This run uses the IHP SG13G2 PDK with a modified .lib file. The gates' delay, capacitance and power values were changed, so the results differ from those of the original IHP SG13G2. The other PDK files (.lef, .gds, wire RC) are unchanged.

--- config.mk ---
export PLATFORM = ihp-sg13g2
export DESIGN_NAME = zona_arbitro
export DESIGN_NICKNAME = d
export VERILOG_FILES = /design/src/rtl/zona_arbitro.sv
export SDC_FILE = /design/constraint.sdc
export NUM_CORES = 1
export LEC_CHECK = 0
export BUFFER_PORTS_ARGS = -buffer_cell sg13g2_buf_2
export CAP_MARGIN = 20
export CORE_ASPECT_RATIO = 1.1
export CORE_UTILIZATION = 62
export DETAILED_ROUTE_END_ITERATION = 8
export LIB_FILES = /design/modified/sg13g2_stdcell_typ_1p20V_25C.lib
export PLACE_DENSITY_LB_ADDON = 0.05
export SLEW_MARGIN = 0
export SYNTH_ARGS = -nofsm -noshare
export SYNTH_HDL_FRONTEND = slang
export SYNTH_SLANG_ARGS = --single-unit
--- constraint.sdc ---
create_clock -name clk -period 1.85 [get_ports clk]
set_input_delay 0.0925 -clock clk [delete_from_list [all_inputs] [get_ports clk]]
set_output_delay 0.0925 -clock clk [all_outputs]
set_load 0.005 [all_outputs]
--- src/rtl/zona_arbitro.sv ---
// zona_arbitro: power-budget arbiter for multi-zone lighting.
// Grants at most MAX_ACTIVE zones at once. New grants go round-robin,
// a minimum on-time prevents relay chatter, and an optional maximum
// on-time lets a long-running zone be preempted while others are waiting.
//
// Request/grant contract: req[i] is a level request. grant[i] is a
// registered relay enable. While grant[i] is high and the zone's on-timer
// is below MIN_ON_T, the grant is held no matter what req[i] does. Once
// the timer reaches MIN_ON_T, dropping req[i] releases the grant on the
// next edge.
module zona_arbitro #(
  parameter int N_ZONES     = 4,
  parameter int MAX_ACTIVE  = 2,
  parameter int CLKS_PER_MS = 1,
  parameter int MIN_ON_T    = 1000,
  parameter int MAX_ON_T    = 60000
) (
  input  logic                           clk,
  input  logic                           rst,
  input  logic [N_ZONES-1:0]             req,
  output logic [N_ZONES-1:0]             grant,
  output logic [N_ZONES-1:0]             waiting,
  output logic [$clog2(N_ZONES+1)-1:0]   active_cnt,
  output logic                           preempt_pulse
);

  localparam int CW  = $clog2(N_ZONES + 1);
  localparam int PW  = $clog2(N_ZONES);
  localparam int SAT = (MIN_ON_T > MAX_ON_T) ? MIN_ON_T : MAX_ON_T;
  localparam int TW  = $clog2(SAT + 2);
  localparam int SW  = $clog2(CLKS_PER_MS + 1);

  localparam logic [TW-1:0] MIN_V = TW'(MIN_ON_T);
  localparam logic [TW-1:0] MAX_V = TW'(MAX_ON_T);
  localparam logic [TW-1:0] SAT_V = TW'(SAT);
  localparam logic [SW-1:0] PS_LAST = SW'(CLKS_PER_MS - 1);
  localparam logic [CW-1:0] CAP = CW'(MAX_ACTIVE);

  logic [SW-1:0]      presc;
  logic               ms_tick;
  logic [TW-1:0]      on_tmr [N_ZONES];
  logic [PW-1:0]      rr_ptr;

  logic [N_ZONES-1:0] rel_mask;
  logic [N_ZONES-1:0] pre_mask;
  logic [N_ZONES-1:0] win_mask;
  logic [N_ZONES-1:0] grant_n;
  logic               pre_fire;
  logic               can_grant;
  logic [PW-1:0]      win_idx;
  logic               hi_found;
  logic [PW-1:0]      hi_idx;
  logic [PW-1:0]      lo_idx;
  logic [PW-1:0]      pre_idx;
  logic               pre_found;

  assign ms_tick = (presc == PS_LAST);
  assign waiting = req & ~grant;

  // Population count of the registered grant vector.
  always_comb begin
    active_cnt = '0;
    for (int i = 0; i < N_ZONES; i++) begin
      active_cnt = active_cnt + CW'(grant[i]);
    end
  end

  // Release, preemption and round-robin winner selection from registered state.
  always_comb begin
    rel_mask  = '0;
    pre_found = 1'b0;
    pre_idx   = '0;
    hi_found  = 1'b0;
    hi_idx    = '0;
    lo_idx    = '0;
    for (int i = N_ZONES - 1; i >= 0; i--) begin
      // Normal release: zone in RUN with request gone.
      if (grant[i] && (on_tmr[i] >= MIN_V) && !req[i]) rel_mask[i] = 1'b1;
      // Descending scan leaves the lowest-index candidate in place.
      if (grant[i] && (on_tmr[i] >= MAX_V)) begin
        pre_found = 1'b1;
        pre_idx   = PW'(i);
      end
      if (waiting[i]) begin
        lo_idx = PW'(i);
        if (PW'(i) >= rr_ptr) begin
          hi_found = 1'b1;
          hi_idx   = PW'(i);
        end
      end
    end
    win_idx   = hi_found ? hi_idx : lo_idx;
    pre_fire  = (MAX_ON_T != 0) && (active_cnt == CAP) && (|waiting) && pre_found;
    pre_mask  = pre_fire ? (N_ZONES'(1) << pre_idx) : '0;
    // Capacity is judged on registered grants only; freed slots wait one edge.
    can_grant = (active_cnt < CAP) && (|waiting);
    win_mask  = can_grant ? (N_ZONES'(1) << win_idx) : '0;
    grant_n   = (grant & ~rel_mask & ~pre_mask) | win_mask;
  end

  // Millisecond prescaler.
  always_ff @(posedge clk) begin
    if (rst || ms_tick) presc <= '0;
    else                presc <= presc + SW'(1);
  end

  // Grant vector, round-robin pointer and preemption pulse.
  always_ff @(posedge clk) begin
    if (rst) begin
      grant         <= '0;
      rr_ptr        <= '0;
      preempt_pulse <= 1'b0;
    end else begin
      grant         <= grant_n;
      preempt_pulse <= pre_fire;
      if (can_grant) begin
        rr_ptr <= (win_idx == PW'(N_ZONES - 1)) ? '0 : win_idx + PW'(1);
      end
    end
  end

  // Per-zone on-timers: cleared on grant rise, count ms ticks, saturate.
  always_ff @(posedge clk) begin
    for (int i = 0; i < N_ZONES; i++) begin
      if (rst) begin
        on_tmr[i] <= '0;
      end else if (grant_n[i] && !grant[i]) begin
        on_tmr[i] <= '0;
      end else if (grant[i] && ms_tick && (on_tmr[i] != SAT_V)) begin
        on_tmr[i] <= on_tmr[i] + TW'(1);
      end
    end
  end

endmodule

--- ihp-sg13g2_excerpts/config.mk ---
# Excerpt of ihp-sg13g2/config.mk
# The design's config.mk overrides what is set with ?=.
export DONT_USE_CELLS += \
sg13g2_lgcp_1 \
sg13g2_sighold \
sg13g2_slgcp_1 \
sg13g2_dfrbp_2
export MIN_ROUTING_LAYER    ?= Metal2
export MAX_ROUTING_LAYER    ?= Metal5
--- ihp-sg13g2_excerpts/tech.lef ---
# Excerpt of ihp-sg13g2/lef/sg13g2_tech.lef
LAYER Metal1
  TYPE ROUTING ;
  DIRECTION HORIZONTAL ;
  PITCH 0.42 ;
  WIDTH 0.16 ;
END Metal1
LAYER Metal2
  TYPE ROUTING ;
  DIRECTION VERTICAL ;
  PITCH 0.48 ;
  WIDTH 0.20 ;
END Metal2
LAYER Metal3
  TYPE ROUTING ;
  DIRECTION HORIZONTAL ;
  PITCH 0.42 ;
  WIDTH 0.20 ;
END Metal3
LAYER Metal4
  TYPE ROUTING ;
  DIRECTION VERTICAL ;
  PITCH 0.48 ;
  WIDTH 0.20 ;
END Metal4
LAYER Metal5
  TYPE ROUTING ;
  DIRECTION HORIZONTAL ;
  PITCH 0.42 ;
  WIDTH 0.20 ;
END Metal5
# Excerpt of ihp-sg13g2/lef/sg13g2_stdcell.lef
SITE CoreSite
  CLASS CORE ;
  SIZE 0.48 BY 3.78 ;
END CoreSite
--- ihp-sg13g2_excerpts/setRC.tcl ---
# Excerpt of ihp-sg13g2/setRC.tcl
# Resistance in kohm and capacitance in pF, per um of wire. Final timing uses extracted values instead.
set_layer_rc -layer Metal2 -resistance 2.53519E-03 -capacitance 1.69121E-04
set_layer_rc -layer Metal3 -resistance 1.54329E-03 -capacitance 1.82832E-04
set_layer_rc -layer Metal4 -resistance 6.31424E-04 -capacitance 1.66454E-04
set_layer_rc -layer Metal5 -resistance 6.84051E-04 -capacitance 8.57431E-05
set_wire_rc -signal -resistance 2.07259E-03 -capacitance 1.73072E-04
set_wire_rc -clock -resistance 2.48603E-03 -capacitance 1.44812E-04
--- ihp-sg13g2_excerpts/modified/cells.lib ---
/* modified .lib: these are not the original PDK's values */
/* Excerpt of the modified library that the flow read. It holds, for a selection of cell families,
   the type with the most total area after synthesis (run 1). It also covers part of the worst setup
   path after synthesis (run 1). Delay tables are given for some arcs of that path, cut to the rows
   and columns near its slews and loads. Of an arc's conditions, only those that set its delay on
   the path are kept. The other tables are samples, cut to their first index points. Other cells,
   attributes and tables are omitted. */
/* /design/modified/sg13g2_stdcell_typ_1p20V_25C.lib (modified) */
library (sg13g2_stdcell_typ_1p20V_25C) {
  delay_model : table_lookup;
  capacitive_load_unit (1,pf);
  leakage_power_unit : "1pW";
  time_unit : "1ns";
  voltage_unit : "1V";
  nom_voltage : 1.2;
  power_lut_template (POWER_7x7ds1) {
    variable_1 : input_transition_time;
    variable_2 : total_output_net_capacitance;
  }
  lu_table_template (TIMING_DELAY_7x7ds1) {
    variable_1 : input_net_transition;
    variable_2 : total_output_net_capacitance;
  }
  power_lut_template (passive_POWER_7x1ds1) {
    variable_1 : input_transition_time;
  }
  cell (sg13g2_a21o_1) {
    area : 12.7008;
    pin (X) {
      direction : "output";
      function : "((A1*A2)+B1)";
      timing () {
        related_pin : "B1";
        timing_sense : positive_unate;
        timing_type : combinational;
        when : "(A1 * !A2)";
        cell_fall (TIMING_DELAY_7x7ds1) {
          index_1 ("0.0186, 0.0966");
          index_2 ("0.001, 0.0234, 0.039");
          values ( \
            "0.0991542, 0.170228, 0.209771", \
            "0.134805, 0.206289, 0.246181" \
          );
        }
      }
    }
    pin (A1) {
      direction : "input";
      capacitance : 0.00214689;
      rise_capacitance : 0.00214088;
      fall_capacitance : 0.0021529;
    }
    pin (A2) {
      direction : "input";
      capacitance : 0.0022178;
      rise_capacitance : 0.0022526;
      fall_capacitance : 0.00218299;
    }
    pin (B1) {
      direction : "input";
      capacitance : 0.00207899;
      rise_capacitance : 0.00212981;
      fall_capacitance : 0.00202817;
    }
  }
  cell (sg13g2_a21oi_1) {
    area : 9.072;
    cell_leakage_power : 120.201;
    pin (Y) {
      direction : "output";
      function : "!((A1*A2)+B1)";
    }
    pin (A1) {
      direction : "input";
      capacitance : 0.002381;
      rise_capacitance : 0.00235888;
      fall_capacitance : 0.00240312;
    }
    pin (A2) {
      direction : "input";
      capacitance : 0.0024091;
      rise_capacitance : 0.0024457;
      fall_capacitance : 0.0023725;
    }
    pin (B1) {
      direction : "input";
      capacitance : 0.00227385;
      rise_capacitance : 0.00232955;
      fall_capacitance : 0.00221815;
    }
  }
  cell (sg13g2_and2_1) {
    area : 9.072;
    cell_leakage_power : 89.4465;
    pin (X) {
      direction : "output";
      function : "(A*B)";
      timing () {
        related_pin : "A";
        timing_sense : positive_unate;
        timing_type : combinational;
        cell_rise (TIMING_DELAY_7x7ds1) {
          index_1 ("0.0186, 0.0966");
          index_2 ("0.001, 0.0234, 0.039");
          values ( \
            "0.0709383, 0.144538, 0.1913", \
            "0.105381, 0.180022, 0.226703" \
          );
        }
      }
    }
    pin (A) {
      direction : "input";
      capacitance : 0.00277139;
      rise_capacitance : 0.00277336;
      fall_capacitance : 0.00276941;
    }
    pin (B) {
      direction : "input";
      capacitance : 0.00276437;
      rise_capacitance : 0.00282256;
      fall_capacitance : 0.00270619;
    }
  }
  cell (sg13g2_buf_1) {
    area : 7.2576;
    cell_leakage_power : 65.087;
    pin (X) {
      direction : "output";
      function : "A";
    }
    pin (A) {
      direction : "input";
      capacitance : 0.00230866;
      rise_capacitance : 0.00233858;
      fall_capacitance : 0.00227873;
    }
  }
  cell (sg13g2_buf_4) {
    area : 14.5152;
    pin (X) {
      direction : "output";
      function : "A";
      timing () {
        related_pin : "A";
        timing_sense : positive_unate;
        timing_type : combinational;
        cell_fall (TIMING_DELAY_7x7ds1) {
          index_1 ("0.0186, 0.0966, 0.174");
          index_2 ("0.001, 0.0936");
          values ( \
            "0.0718113, 0.145643", \
            "0.114822, 0.189813", \
            "0.143204, 0.220594" \
          );
        }
      }
    }
    pin (A) {
      direction : "input";
      capacitance : 0.00377619;
      rise_capacitance : 0.00393638;
      fall_capacitance : 0.00361601;
    }
  }
  cell (sg13g2_dfrbpq_1) {
    area : 48.9888;
    cell_leakage_power : 408.413;
    pin (Q) {
      direction : "output";
      function : "IQ";
      timing () {
        related_pin : "CLK";
        timing_sense : non_unate;
        timing_type : rising_edge;
        cell_rise (TIMING_DELAY_7x7ds1) {
          index_1 ("0.0186, 0.0966");
          index_2 ("0.001, 0.0234");
          values ( \
            "0.223526, 0.316825", \
            "0.277253, 0.371374" \
          );
        }
      }
    }
    pin (CLK) {
      direction : "input";
      capacitance : 0.00279738;
      rise_capacitance : 0.00299904;
      fall_capacitance : 0.0025621;
      internal_power () {
        rise_power (passive_POWER_7x1ds1) {
          index_1 ("0.0186, 0.0966, 0.174");
          values ( \
            "0.0220936, 0.021321, 0.0213738" \
          );
        }
      }
    }
    pin (D) {
      direction : "input";
      capacitance : 0.00143382;
      rise_capacitance : 0.00142363;
      fall_capacitance : 0.00144402;
    }
    pin (RESET_B) {
      direction : "input";
      capacitance : 0.00513753;
      rise_capacitance : 0.00514756;
      fall_capacitance : 0.00512916;
    }
    ff (IQ,IQN) {
      clear : "RESET_B'";
      clocked_on : "CLK";
      next_state : "D";
    }
  }
  cell (sg13g2_inv_1) {
    area : 5.4432;
    cell_leakage_power : 45.9923;
    pin (Y) {
      direction : "output";
      function : "!(A)";
      timing () {
        related_pin : "A";
        timing_sense : negative_unate;
        timing_type : combinational;
        cell_rise (TIMING_DELAY_7x7ds1) {
          index_1 ("0.0186, 0.0966");
          index_2 ("0.001, 0.0234");
          values ( \
            "0.0215929, 0.0891417", \
            "0.0418251, 0.133748" \
          );
        }
      }
    }
    pin (A) {
      direction : "input";
      capacitance : 0.00249468;
      rise_capacitance : 0.0025397;
      fall_capacitance : 0.00244967;
    }
  }
  cell (sg13g2_mux2_1) {
    area : 18.144;
    cell_leakage_power : 226.632;
    pin (X) {
      direction : "output";
      function : "(!S*A0)+(S*A1)";
      timing () {
        related_pin : "S";
        timing_sense : negative_unate;
        timing_type : combinational;
        when : "(A0 * !A1)";
        cell_fall (TIMING_DELAY_7x7ds1) {
          index_1 ("0.0186, 0.0966, 0.174");
          index_2 ("0.001, 0.0234, 0.039");
          values ( \
            "0.202366, 0.298839, 0.351584", \
            "0.251108, 0.347476, 0.400399", \
            "0.282168, 0.378363, 0.431504" \
          );
        }
      }
    }
    pin (A0) {
      direction : "input";
      capacitance : 0.00250249;
      rise_capacitance : 0.00254071;
      fall_capacitance : 0.00246427;
    }
    pin (A1) {
      direction : "input";
      capacitance : 0.00259615;
      rise_capacitance : 0.00263421;
      fall_capacitance : 0.00255809;
    }
    pin (S) {
      direction : "input";
      capacitance : 0.00454528;
      rise_capacitance : 0.00458693;
      fall_capacitance : 0.00450363;
    }
  }
  cell (sg13g2_nand4_1) {
    area : 10.8864;
    cell_leakage_power : 60.4374;
    pin (Y) {
      direction : "output";
      function : "!(A*B*C*D)";
      timing () {
        related_pin : "A";
        timing_sense : negative_unate;
        timing_type : combinational;
        cell_fall (TIMING_DELAY_7x7ds1) {
          index_1 ("0.0186, 0.0966, 0.174");
          index_2 ("0.001, 0.0234");
          values ( \
            "0.0685706, 0.283452", \
            "0.0999406, 0.323401", \
            "0.122044, 0.363294" \
          );
        }
      }
    }
    pin (A) {
      direction : "input";
      capacitance : 0.00226811;
      rise_capacitance : 0.00229295;
      fall_capacitance : 0.00224327;
    }
    pin (B) {
      direction : "input";
      capacitance : 0.00237817;
      rise_capacitance : 0.00245451;
      fall_capacitance : 0.00230182;
    }
    pin (C) {
      direction : "input";
      capacitance : 0.00239297;
      rise_capacitance : 0.00247935;
      fall_capacitance : 0.00230658;
    }
    pin (D) {
      direction : "input";
      capacitance : 0.00236948;
      rise_capacitance : 0.0024658;
      fall_capacitance : 0.00227316;
    }
  }
  cell (sg13g2_nor2_1) {
    area : 7.2576;
    cell_leakage_power : 84.582;
    pin (Y) {
      direction : "output";
      function : "!(A+B)";
      internal_power () {
        related_pin : "B";
        rise_power (POWER_7x7ds1) {
          index_1 ("0.0186, 0.0966, 0.174");
          index_2 ("0.001, 0.0234");
          values ( \
            "0.00283408, 0.00336417", \
            "0.00272824, 0.0030428", \
            "0.00292375, 0.00301473" \
          );
        }
      }
    }
    pin (A) {
      direction : "input";
      capacitance : 0.00304068;
      rise_capacitance : 0.00301218;
      fall_capacitance : 0.00306918;
    }
    pin (B) {
      direction : "input";
      capacitance : 0.00291906;
      rise_capacitance : 0.00299277;
      fall_capacitance : 0.00284534;
    }
  }
  cell (sg13g2_nor4_2) {
    area : 21.7728;
    pin (Y) {
      direction : "output";
      function : "!(A+B+C+D)";
      timing () {
        related_pin : "D";
        timing_sense : negative_unate;
        timing_type : combinational;
        cell_rise (TIMING_DELAY_7x7ds1) {
          index_1 ("0.0186, 0.0966, 0.174");
          index_2 ("0.001, 0.0468, 0.078");
          values ( \
            "0.0597753, 0.326317, 0.50364", \
            "0.0830757, 0.35091, 0.528918", \
            "0.100234, 0.377123, 0.554958" \
          );
        }
      }
    }
    pin (A) {
      direction : "input";
      capacitance : 0.00575888;
      rise_capacitance : 0.00569235;
      fall_capacitance : 0.0058254;
    }
    pin (B) {
      direction : "input";
      capacitance : 0.00571716;
      rise_capacitance : 0.00569981;
      fall_capacitance : 0.0057345;
    }
    pin (C) {
      direction : "input";
      capacitance : 0.00567206;
      rise_capacitance : 0.00570015;
      fall_capacitance : 0.00564397;
    }
    pin (D) {
      direction : "input";
      capacitance : 0.00553397;
      rise_capacitance : 0.00571868;
      fall_capacitance : 0.00534926;
    }
  }
  cell (sg13g2_o21ai_1) {
    area : 9.072;
    cell_leakage_power : 64.5864;
    pin (Y) {
      direction : "output";
      function : "!((A1+A2)*B1)";
      timing () {
        related_pin : "A1";
        timing_sense : negative_unate;
        timing_type : combinational;
        cell_rise (TIMING_DELAY_7x7ds1) {
          index_1 ("0.0186, 0.0966, 0.174");
          index_2 ("0.001, 0.0234, 0.039");
          values ( \
            "0.098257, 0.328732, 0.486546", \
            "0.140162, 0.376367, 0.534598", \
            "0.167409, 0.417135, 0.575945" \
          );
        }
      }
      internal_power () {
        related_pin : "B1";
        rise_power (POWER_7x7ds1) {
          index_1 ("0.0186, 0.0966, 0.174");
          index_2 ("0.001, 0.0234");
          values ( \
            "0.00234755, 0.00305944", \
            "0.00213496, 0.00273227", \
            "0.00234049, 0.00253175" \
          );
        }
      }
    }
    pin (A1) {
      direction : "input";
      capacitance : 0.00357384;
      rise_capacitance : 0.00367203;
      fall_capacitance : 0.00347566;
    }
    pin (A2) {
      direction : "input";
      capacitance : 0.00354104;
      rise_capacitance : 0.00373919;
      fall_capacitance : 0.00334288;
    }
    pin (B1) {
      direction : "input";
      capacitance : 0.00340221;
      rise_capacitance : 0.0034976;
      fall_capacitance : 0.00330682;
    }
  }
  cell (sg13g2_or4_1) {
    area : 14.5152;
    cell_leakage_power : 80.6709;
    pin (X) {
      direction : "output";
      function : "(A+B+C+D)";
      timing () {
        related_pin : "A";
        timing_sense : positive_unate;
        timing_type : combinational;
        cell_rise (TIMING_DELAY_7x7ds1) {
          index_1 ("0.0186, 0.0966, 0.174");
          index_2 ("0.001, 0.0234, 0.039");
          values ( \
            "0.0614705, 0.124844, 0.165052", \
            "0.100673, 0.163907, 0.204129", \
            "0.127763, 0.192121, 0.232197" \
          );
        }
      }
    }
    pin (A) {
      direction : "input";
      capacitance : 0.00207028;
      rise_capacitance : 0.00208082;
      fall_capacitance : 0.00205974;
    }
    pin (B) {
      direction : "input";
      capacitance : 0.00199772;
      rise_capacitance : 0.0020258;
      fall_capacitance : 0.00196965;
    }
    pin (C) {
      direction : "input";
      capacitance : 0.00197151;
      rise_capacitance : 0.0020123;
      fall_capacitance : 0.00193074;
    }
    pin (D) {
      direction : "input";
      capacitance : 0.00190583;
      rise_capacitance : 0.00198926;
      fall_capacitance : 0.00182241;
    }
  }
  cell (sg13g2_tiehi) {
    area : 7.2576;
    cell_leakage_power : 44.1302;
    pin (L_HI) {
      direction : "output";
      function : "1";
    }
  }
  cell (sg13g2_xor2_1) {
    area : 14.5152;
    cell_leakage_power : 190.362;
    pin (X) {
      direction : "output";
      function : "(A^B)";
      timing () {
        related_pin : "A";
        timing_sense : non_unate;
        timing_type : combinational;
        cell_rise (TIMING_DELAY_7x7ds1) {
          index_1 ("0.0186, 0.0966");
          index_2 ("0.001, 0.0234");
          values ( \
            "0.0622498, 0.202107", \
            "0.09258, 0.237193" \
          );
        }
      }
    }
    pin (A) {
      direction : "input";
      capacitance : 0.00568782;
      rise_capacitance : 0.00575551;
      fall_capacitance : 0.00562011;
    }
    pin (B) {
      direction : "input";
      capacitance : 0.00508425;
      rise_capacitance : 0.0051646;
      fall_capacitance : 0.00500391;
    }
  }
}
(results with the modified .lib)
==> Cells and area after synthesis (run 1), for the excerpt's cell types <==
{ "synth_cells_by_type": {"columns": ["lib_cell", "count", "total_area_um2"], "rows": [
  ["dfrbpq_1", 72, 3527.2],
  ["o21ai_1", 55, 499.0],
  ["nor2_1", 56, 406.4],
  ["a21oi_1", 41, 372.0],
  ["a21o_1", 25, 317.5],
  ["nand4_1", 29, 315.7],
  ["inv_1", 32, 174.2],
  ["xor2_1", 11, 159.7],
  ["buf_1", 21, 152.4],
  ["and2_1", 15, 136.1],
  ["or4_1", 7, 101.6],
  ["buf_4", 6, 87.1],
  ["nor4_2", 4, 87.1],
  ["mux2_1", 4, 72.6],
  ["tiehi", 1, 7.3],
  ["other types (25)", 193, 1980.9],
  ["all cells", 572, 8396.6]
]} }

==> Slew, load and delay along the worst setup path after synthesis (run 1) <==
No wires, ideal clock.
{ "synth_path_start": {"path_kind": "register to register", "launch_clk_at_ns": 0.0000} }
{ "synth_arcs": {"columns": ["lib_cell", "pins", "edges", "input_slew_ns", "fanout", "load_pF", "arc_delay_ns"], "rows": [
  ["dfrbpq_1", "CLK to Q", "rise to rise", 0.0000, 1, 0.0089, 0.2435],
  ["buf_8", "A to X", "rise to rise", 0.0678, 7, 0.0188, 0.0998],
  ["nand4_1", "A to Y", "rise to fall", 0.0290, 1, 0.0036, 0.0980],
  ["buf_4", "A to X", "fall to fall", 0.1049, 5, 0.0190, 0.1325],
  ["nor4_2", "D to Y", "fall to rise", 0.0371, 5, 0.0116, 0.1273],
  ["nand4_1", "D to Y", "rise to fall", 0.1581, 4, 0.0124, 0.2608],
  ["nor3_2", "C to Y", "fall to rise", 0.2096, 1, 0.0046, 0.1027],
  ["mux2_1", "S to X", "rise to fall", 0.0900, 1, 0.0020, 0.2514],
  ["a21o_1", "B1 to X", "fall to fall", 0.0479, 1, 0.0014, 0.1140]
]} }
{ "synth_path_end": {"arrival_ns": 1.4299, "required_ns": 1.6787, "path_slack_ns": 0.2488} }

(results with the modified .lib)
==> summary.txt, run 1 <==
Crit path to: on_tmr[1][15]
CP Launch Type: register
Max-fanout violation count: 1
I/O pin count: 18
Row count: 31
Tmin final: 1744 ps
N_taps: 0
Clock Path Buffers: 2
Slew HR: 0.8719
R2R Setup Slk: 110 ps
Number of diodes: 0
Worst Setup SP: on_tmr[1][5]
DP Area: 8876 µm²
CP Capture Type: register
Fmax: 0.5733 GHz
Routed vias: 4,259
Final antenna-violating net count: 0
Full die area: 22,920 µm²
First-pass GRT wire length: 23,980 µm
Top-count cell post-synth: dfrbpq_1
Num Clock Sinks: 72
Worst hold path type: in2reg
DP Worst Slack: -70.33 ps
Synth-to-Final Area Change: 12.94%
Initial antenna violation count: 0
Synth Area per Inst: 14.68 µm²
Die Y: 157.1 µm
Layout cell share with drive strength beyond 1: 0.1016
Synth warnings: 1
Final Hold Viols: 0
Sequential share of the synthesized area: 0.4201
Maxcap violations: 0
Part of the power in registers: 0.630
Design Area, Final: 9484 µm²
Synth area leader: dfrbpq_1
Hpwl dp: 10,410 µm
Failing checks: max-fanout violations
Worst Skew: 6.833 ps
Sw frac: 0.1502
Prevailing post-synth register cell: dfrbpq_1
First drt pass iteration count: 5
Pin count of the biggest net entering global routing: 17
CP Data Required Time: 2080 ps
CP arrival: 1970 ps
FF+latch count, synth: 72
Mapped cell area: 8397 µm²
CTS tree: built
Power Density: 761.6 nW/µm²
Status: finished, violations left
Post-layout util: 0.7331
Final hold slack: 50.13 ps
Total track usage: 0.08761
Total global routing overflow: 0
Layout Nets: 689
Reg-to-Reg End: on_tmr[1][15]
Wirelength, routed: 14,140 µm
R2r startpoint: on_tmr[1][5]
Tot Pwr: 7.223 mW
Top post-synthesis cells by area: dfrbpq_1, o21ai_1, nor2_1, a21oi_1, a21o_1
Clk network pwr share: 0.210
Most frequent cells after synthesis: dfrbpq_1, nor2_1, o21ai_1
Critical path class: reg2reg
PnR worst setup slack: 105.8 ps
Fill count: 652
Int Pwr: 6.138 mW
I/O Buffers: 17
Combinational share of power: 0.160
Endpoints failing setup: 0
Period utilization: 0.9428
Slew @ Worst Pin: 321.2 ps
Synth Instances: 572
FF-to-FF path depth: 6
Worst-path fanout max: 6
Share of the synthesized area in the top cell type: 0.4201
VDD IR max: 0.01166 V
P_sw: 1.085 mW
Die W: 146.0 µm
Max Slew Vio Count: 0
Non-filler instance count after layout: 689
Post-route DRC: 0
Clock slew at reported path FFs: 40 ps
Placed cell count: 651
Skew-Pair Late Insertion Delay: 390 ps
Vias per inst: 6.181
Pleak: 195.0 nW
Number of CTS-inserted buffers: 17
CORE AREA: 12,940 µm²
Vias in the first global route: 4,170
Routed len/inst: 20.52 µm
Root buffer cell: buf_4
H-tree depth: 4
RD Place Congestion: 0.4669
Starting Density: 0.6491
Initial drt markers: 282
Fin Setup TNS: 0 ps
Yosys cell types: 40
==> layout make-up <==
type / instances / area (µm²) / area share
Inverter: 36 / 206.8 / 0.02181
Tie cell: 73 / 529.8 / 0.05586
Clock buffer: 25 / 464.5 / 0.04898
Timing Repair Buffer: 61 / 504.4 / 0.05319
Sequential cell: 72 / 3533 / 0.3725
Multi-Input combinational cell: 422 / 4246 / 0.4477
==> kinds of logic (layout without fill, tap and decap cells) <==
logic type	after synthesis	in the layout	share of synthesized area
xor+xnor	19	19	0.03285
mux	5	5	0.01102
other cells	2	73	0.001729
flops	72	72	0.4201
buf+inv	76	122	0.07412
compound gates	138	138	0.1661
simple gates	260	260	0.2941
==> worst min-delay path by stage <==
stage,startpoint,end,depth (start not counted)
after floorplan,req[3],waiting[3],2
after global placement,rst,grant[1],2
after detailed placement,rst,grant[2],2
after CTS,req[2],grant[2],4
after global routing,req[2],grant[2],4
final,req[2],grant[2],4
==> state kept, by name, indices dropped and copies added (netlist names) <==
name	cells
on_tmr	64
grant	4
rr_ptr	2
preempt_pulse	1
presc	1
==> per-layer routing <==
layer	GRT usage	vias up	wire, µm
Metal5	0	-	0
Metal3	0.1307	139	6054
Metal2	0.2318	1903	7383
Metal1	-	2217	-
Metal4	0.002278	0	699
==> cell usage in the layout (no fill, tap or decap), types with 25 or more instances in the layout <==
| cell type | n |
|---|---|
| nand2_1 | 35 |
| nand3_1 | 31 |
| tiehi | 72 |
| o21ai_1 | 55 |
| a21oi_1 | 40 |
| nand4_1 | 29 |
| buf_1 | 39 |
| buf_2 | 28 |
| inv_1 | 32 |
| a21o_1 | 25 |
| dfrbpq_1 | 69 |
| nor2_1 | 56 |
==> critical path, cell delays in order (launching register included) <==
cell,delay (ps)
dfrbpq_1,340
nand3_1,230
nor4_2,190
nand4_1,300
nor3_2,130
mux2_1,270
a21o_1,130
==> power by group through the flow <==
stage | clock [mW] | sequential [mW] | combinational [mW]
floorplan | 0 | 4.56 | 0.864
global placement | 0 | 4.59 | 0.986
detailed placement | 0 | 4.60 | 1.01
CTS | 1.55 | 4.54 | 1.06
global route | 1.61 | 4.55 | 1.27
finish | 1.52 | 4.55 | 1.16
==> timing repair <==
action,4_1_cts,5_1_grt
resized for setup,0,7
setup buffers,5,7
endpoints found under the setup margin,15,47
hold buffers,1,0
pin swaps,1,5
endpoints found under the hold margin,2,0
(Power assumes the default switching activity.)
==> inputs of run 2 (changes only) <==
CORE_UTILIZATION = 63   (was 62)
CTS_BUF_LIST = sg13g2_buf_8   (was unset)
(results with the modified .lib)
==> summary.txt, run 2 (synthesis gave the netlist of run 1 again) <==
Hpwl dp: 10,680 µm (+2.6%)
Tmin final: 1735 ps (-9.304 ps)
Most frequent cells in the layout: tiehi, dfrbpq_1, nor2_1, o21ai_1
CP Data Required Time: 1900 ps (-180 ps)
Slew @ Worst Pin: 331.4 ps (+10.27 ps)
Status: finished, violations left
Register area: 3533 µm² (unchanged)
Max Slew Vio Count: 0 (unchanged)
Post-CTS Hold Fix Bufs: 0 (-1)
Worst-path fanout max: 6 (unchanged)
Clock Path Buffers: 2 (unchanged)
Power Density: 754.3 nW/µm² (-0.96%)
Vias in the first global route: 3,982 (-4.5%)
WL Metal2: 7724 µm (+4.6%)
PnR worst setup slack: 115.1 ps (+9.304 ps)
Root buffer cell: buf_8
Row count: 31 (unchanged)
Initial antenna violation count: 0 (unchanged)
CTS tree: built
DP Area: 8878 µm² (about the same)
Initial drt markers: 406 (+44%)
Vias per inst: 6.186 (about the same)
I/O pin count: 18 (unchanged)
Worst hold path type: in2reg
Die W: 145.1 µm (-0.61%)
Design Area, Final: 9439 µm² (-0.48%)
CP Capture Type: register
First-pass GRT wire length: 23,560 µm (-1.8%)
R2R Setup Slk: 120 ps (about the same)
CP arrival: 1790 ps (-180 ps)
Number of CTS-inserted buffers: 17 (unchanged)
Pleak: 194.3 nW (-0.36%)
Final antenna-violating net count: 0 (unchanged)
Die Y: 156.1 µm (-0.62%)
Largest reg by FF count: on_tmr
Synth-to-Final Area Change: 12.40%
Post-layout util: 0.7360 (+0.002893)
Wirelength, routed: 14,440 µm (+2.1%)
Skew-Pair Late Insertion Delay: 270 ps (-120 ps)
Max-fanout violation count: 1 (unchanged)
N_taps: 0 (unchanged)
Total global routing overflow: 0 (unchanged)
Worst Skew: 9.907 ps (+3.074 ps)
Starting Density: 0.6548 (+0.005694)
DP Worst Slack: 8.372 ps (+78.70 ps)
Reg-to-Reg End: on_tmr[0][6]
Routed len/inst: 21.02 µm (+2.4%)
I/O Buffers: 17 (unchanged)
Maxcap violations: 0 (unchanged)
Failing checks: max-fanout violations
CORE AREA: 12,820 µm² (-0.87%)
Hold EP: grant[3]
Final Hold Viols: 0 (unchanged)
Total track usage: 0.08970 (+0.002088)
Wire length on Metal4: 720 µm (+3.0%)
Num Clock Sinks: 72 (unchanged)
Period utilization: 0.9378 (-0.005029)
WHS Path Cells: 2 (-2)
R2r startpoint: grant[1]
Hold_sp: rst
Full die area: 22,640 µm² (-1.2%)
Post-route DRC: 0 (unchanged)
Commonest non-fill, non-tap cell in the layout: tiehi
Largest regs: on_tmr: 64 flops, grant: 4 flops, rr_ptr: 2 flops
Critical path class: reg2reg
Layout Nets: 687 (-0.29%)
Fmax: 0.5764 GHz (+0.54%)
Clock slew at reported path FFs: 40 ps (about the same)
Fill count: 604 (-7.4%)
Number of diodes: 0 (unchanged)
CP Launch Type: register
H-tree depth: 4 (unchanged)
Pin count of the biggest net entering global routing: 17 (unchanged)
VDD IR max: 0.01080 V (-7.4%)
Area of the multi-input gates: 4248 µm² (about the same)
Layout cell share with drive strength beyond 1: 0.09025 (-0.01135)
WL Metal3: 5972 µm (-1.4%)
Routed vias: 4,250 (-0.21%)
FF-to-FF path depth: 8 (+2)
First drt pass iteration count: 5 (unchanged)
Slew HR: 0.8678 (-0.004096)
RD Place Congestion: 0.4779 (+2.4%)
Endpoints failing setup: 0 (unchanged)
Number of flip-flops in the largest register: 64 (unchanged)
-- run 2: cell count changes in the layout (fill, tap and decap cells not counted) --
| cell | change |
|---|---|
| buf_2 | -9 |
| inv_1 | +8 |
| buf_1 | -1 |
| buf_4 | +1 |
| dlygate4sd3_1 | -1 |
| nor2_1 | -1 |
| nor2_2 | +1 |
| or3_1 | +1 |
| or3_2 | -1 |
-- run 2: layout make-up --
cell class,count,area share
clock buffers,17,0.04248
clock inverters,8,0.004614
inverters,36,0.02191
multi-input cells,422,0.4500
flip-flops and latches,72,0.3743
tie cells,73,0.05613
repair buffers,59,0.05056
-- run 2: metrics by stage --
| step | instances | total power, mW | setup TNS, ps | hold WS, ps |
|---|---|---|---|---|
| after floorplan | 643 | 5.425 | 0 | 272.3 |
| after global placement | 651 | 5.576 | 0 | 317.5 |
| after detailed placement | 651 | 5.604 | 0 | 325.4 |
| after CTS | 678 | 7.044 | 0 | 27.15 |
| after global routing | 687 | 7.318 | -35.93 | 20.56 |
| final | 687 | 7.119 | 0 | 38.98 |
-- run 2: layer usage --
metal,vias up,global-route usage,part of all wire
Metal1,2214,-,-
Metal2,1884,0.2431,0.53
Metal3,150,0.1311,0.41
Metal4,2,0,0.050
Metal5,-,0,0.0015
-- run 2: repair_timing --
action                                  in CTS  in global routing
endpoints found under the setup margin       2                 39
pin swaps                                    1                  7
setup buffers                                2                 10
gates resized for setup                      0                  7
hold endpoints to repair                     0                  0
-- run 2: worst max-delay path by stage --
stage            startpoint             to
2_1_floorplan  on_tmr[1][0]  on_tmr[1][15]
3_3_place_gp       grant[2]   on_tmr[0][1]
3_5_place_dp       grant[2]   on_tmr[0][1]
4_1_cts            grant[2]   on_tmr[0][1]
5_1_grt            grant[0]   on_tmr[0][6]
6_report           grant[1]   on_tmr[0][6]
-- run 2: worst max-delay path: stages, from the launching register on --
cell and delay [ps]:
dfrbpq_1 320, nand2b_2 190, buf_1 110, nand3_1 90, a22oi_1 170, nand3b_1 180
buf_1 190, a22oi_1 110, o21ai_1 170
-- run 2: power by group --
part	internal, mW	switching (mW)
sequential	4.48	0.0805
combinational	0.556	0.554
clock	1.00	0.448
==> inputs of run 3 (changes only) <==
RECOVER_POWER = 25   (was unset)
REMOVE_ABC_BUFFERS = 1   (was unset)
(results with the modified .lib)
==> summary.txt, run 3 (synthesis gave the netlist of run 1 again) <==
Vias per inst: 6.099 (-1.4%)
Total track usage: 0.08975 (about the same)
Worst Skew: 6.063 ps (-3.845 ps)
Slew HR: 0.8728 (+0.005021)
Number of flip-flops in the largest register: 64 (unchanged)
Die W: 145.1 µm (unchanged)
Final Hold Viols: 0 (unchanged)
Num Clock Sinks: 72 (unchanged)
Worst hold path type: in2reg
Number of diodes: 0 (unchanged)
I/O Buffers: 17 (unchanged)
RD Place Congestion: 0.5076 (+6.2%)
Slew @ Worst Pin: 318.9 ps (-12.59 ps)
Synth-to-Final Area Change: 14.07%
First-pass GRT wire length: 23,730 µm (+0.73%)
Max Slew Vio Count: 0 (unchanged)
Number of CTS-inserted buffers: 17 (unchanged)
CP arrival: 1870 ps (+80 ps)
Metal3 usage: 0.1313 (+0.0001530)
Register area: 3536 µm² (+0.10%)
Die Y: 156.1 µm (unchanged)
Pleak: 190.0 nW (-2.2%)
Status: finished, violations left
Pin count of the biggest net entering global routing: 17 (unchanged)
Fmax: 0.5577 GHz (-3.2%)
Post-layout util: 0.7469 (+0.01089)
Final antenna-violating net count: 0 (unchanged)
Max-fanout violation count: 1 (unchanged)
VDD IR max: 0.02215 V (+100%)
Post-CTS Hold Fix Bufs: 0 (unchanged)
Largest reg by FF count: on_tmr
Failing checks: max-fanout violations
Worst-path fanout max: 7 (+1)
Total global routing overflow: 0 (unchanged)
Tmin final: 1793 ps (+58.07 ps)
PnR worst setup slack: 57.01 ps (-58.07 ps)
Fill count: 598 (-0.99%)
Initial drt markers: 456 (+12%)
Routed vias: 4,294 (+1.0%)
CP Data Required Time: 1930 ps (+30 ps)
Row count: 31 (unchanged)
H-tree depth: 4 (unchanged)
Clock Path Buffers: 2 (unchanged)
Initial antenna violation count: 0 (unchanged)
Layout Nets: 704 (+2.5%)
Maxcap violations: 0 (unchanged)
Layout cell share with drive strength beyond 1: 0.08949 (-0.0007588)
Endpoints failing setup: 0 (unchanged)
DP Worst Slack: 0.9750 ps (-7.397 ps)
Hpwl dp: 10,760 µm (+0.76%)
I/O pin count: 18 (unchanged)
Commonest non-fill, non-tap cell in the layout: tiehi
Root buffer cell: buf_8
Most frequent cells in the layout: tiehi, dfrbpq_1, buf_1
Starting Density: 0.6548 (unchanged)
Metal4 Usage GRT: 0.002080 (+0.002080)
CP Capture Type: register
Skew-Pair Late Insertion Delay: 270 ps (about the same)
Clock slew at reported path FFs: 30 ps (about the same)
CORE AREA: 12,820 µm² (unchanged)
Vias in the first global route: 4,066 (+2.1%)
CTS tree: built
Critical path class: reg2reg
Routed len/inst: 20.81 µm (-1.0%)
Period utilization: 0.9692 (+0.03139)
Grt Metal2 use: 0.2411 (-0.002080)
First drt pass iteration count: 4 (-1)
Largest regs: on_tmr: 64 flops, grant: 4 flops, rr_ptr: 2 flops
GRT busiest layer: Metal2
Design Area, Final: 9578 µm² (+1.5%)
Wirelength, routed: 14,650 µm (+1.5%)
N_taps: 0 (unchanged)
Full die area: 22,640 µm² (unchanged)
Area of the multi-input gates: 4248 µm² (unchanged)
DP Area: 8907 µm² (+0.33%)
Power Density: 746.5 nW/µm² (-1.0%)
Post-route DRC: 0 (unchanged)
CP Launch Type: register
-- run 3: per-layer routing --
metal,wire [µm],part of all wire
Metal2,7667,0.52
Metal3,6056,0.41
Metal4,904,0.062
Metal5,19,0.0013
-- run 3: stage by stage --
| step | TNS [ps] | total power, mW | cells | hold WS [ps] |
|---|---|---|---|---|
| final | 0 | 7.151 | 704 | 61.32 |
| after floorplan | 0 | 5.225 | 603 | 162.6 |
| after global placement | 0 | 5.584 | 655 | 333.3 |
| after global routing | -236.1 | 7.360 | 704 | 47.03 |
| after CTS | 0 | 7.033 | 682 | 32.84 |
| after detailed placement | 0 | 5.609 | 655 | 324.0 |
-- run 3: what timing repair did --
action | in CTS | in global routing
endpoints found under the setup margin | 1 | 46
setup buffers | 2 | 23
resized for setup | 1 | 10
pin swaps | 2 | 10
-- run 3: report_power, final --
| group | internal (mW) | total, mW | switching [mW] |
|---|---|---|---|
| clock network | 0.998 | 1.42 | 0.420 |
| registers | 4.49 | 4.56 | 0.0751 |
| logic | 0.593 | 1.17 | 0.575 |
| total | 6.08 | 7.15 | 1.07 |
-- run 3: path summary, 6_finish.rpt --
check,start,end,slack (ps),cells past startpoint
setup / recovery,grant[2],on_tmr[1][4],60,9
hold reg to reg,on_tmr[3][5],on_tmr[3][5],430,1
hold / removal,rst,grant[3],60,2
setup reg to reg,grant[2],on_tmr[1][4],60,9
-- run 3: layout make-up --
cell class,instances,share of cell area
timing repair buffer,76,0.06403
multi-input combinational,422,0.4435
sequential,72,0.3692
clock buffer,17,0.04186
tie,73,0.05531
clock inverter,8,0.004546
inverter,36,0.02160
-- run 3: worst max-delay path, stage by stage (launching register included) --
cell and delay (ps):
dfrbpq_2 300, nand2b_1 140, inv_2 80, a22oi_1 140
nand3_1 170, buf_2 140, nor4_2 210, or3_1 210
buf_1 120, o21ai_1 100
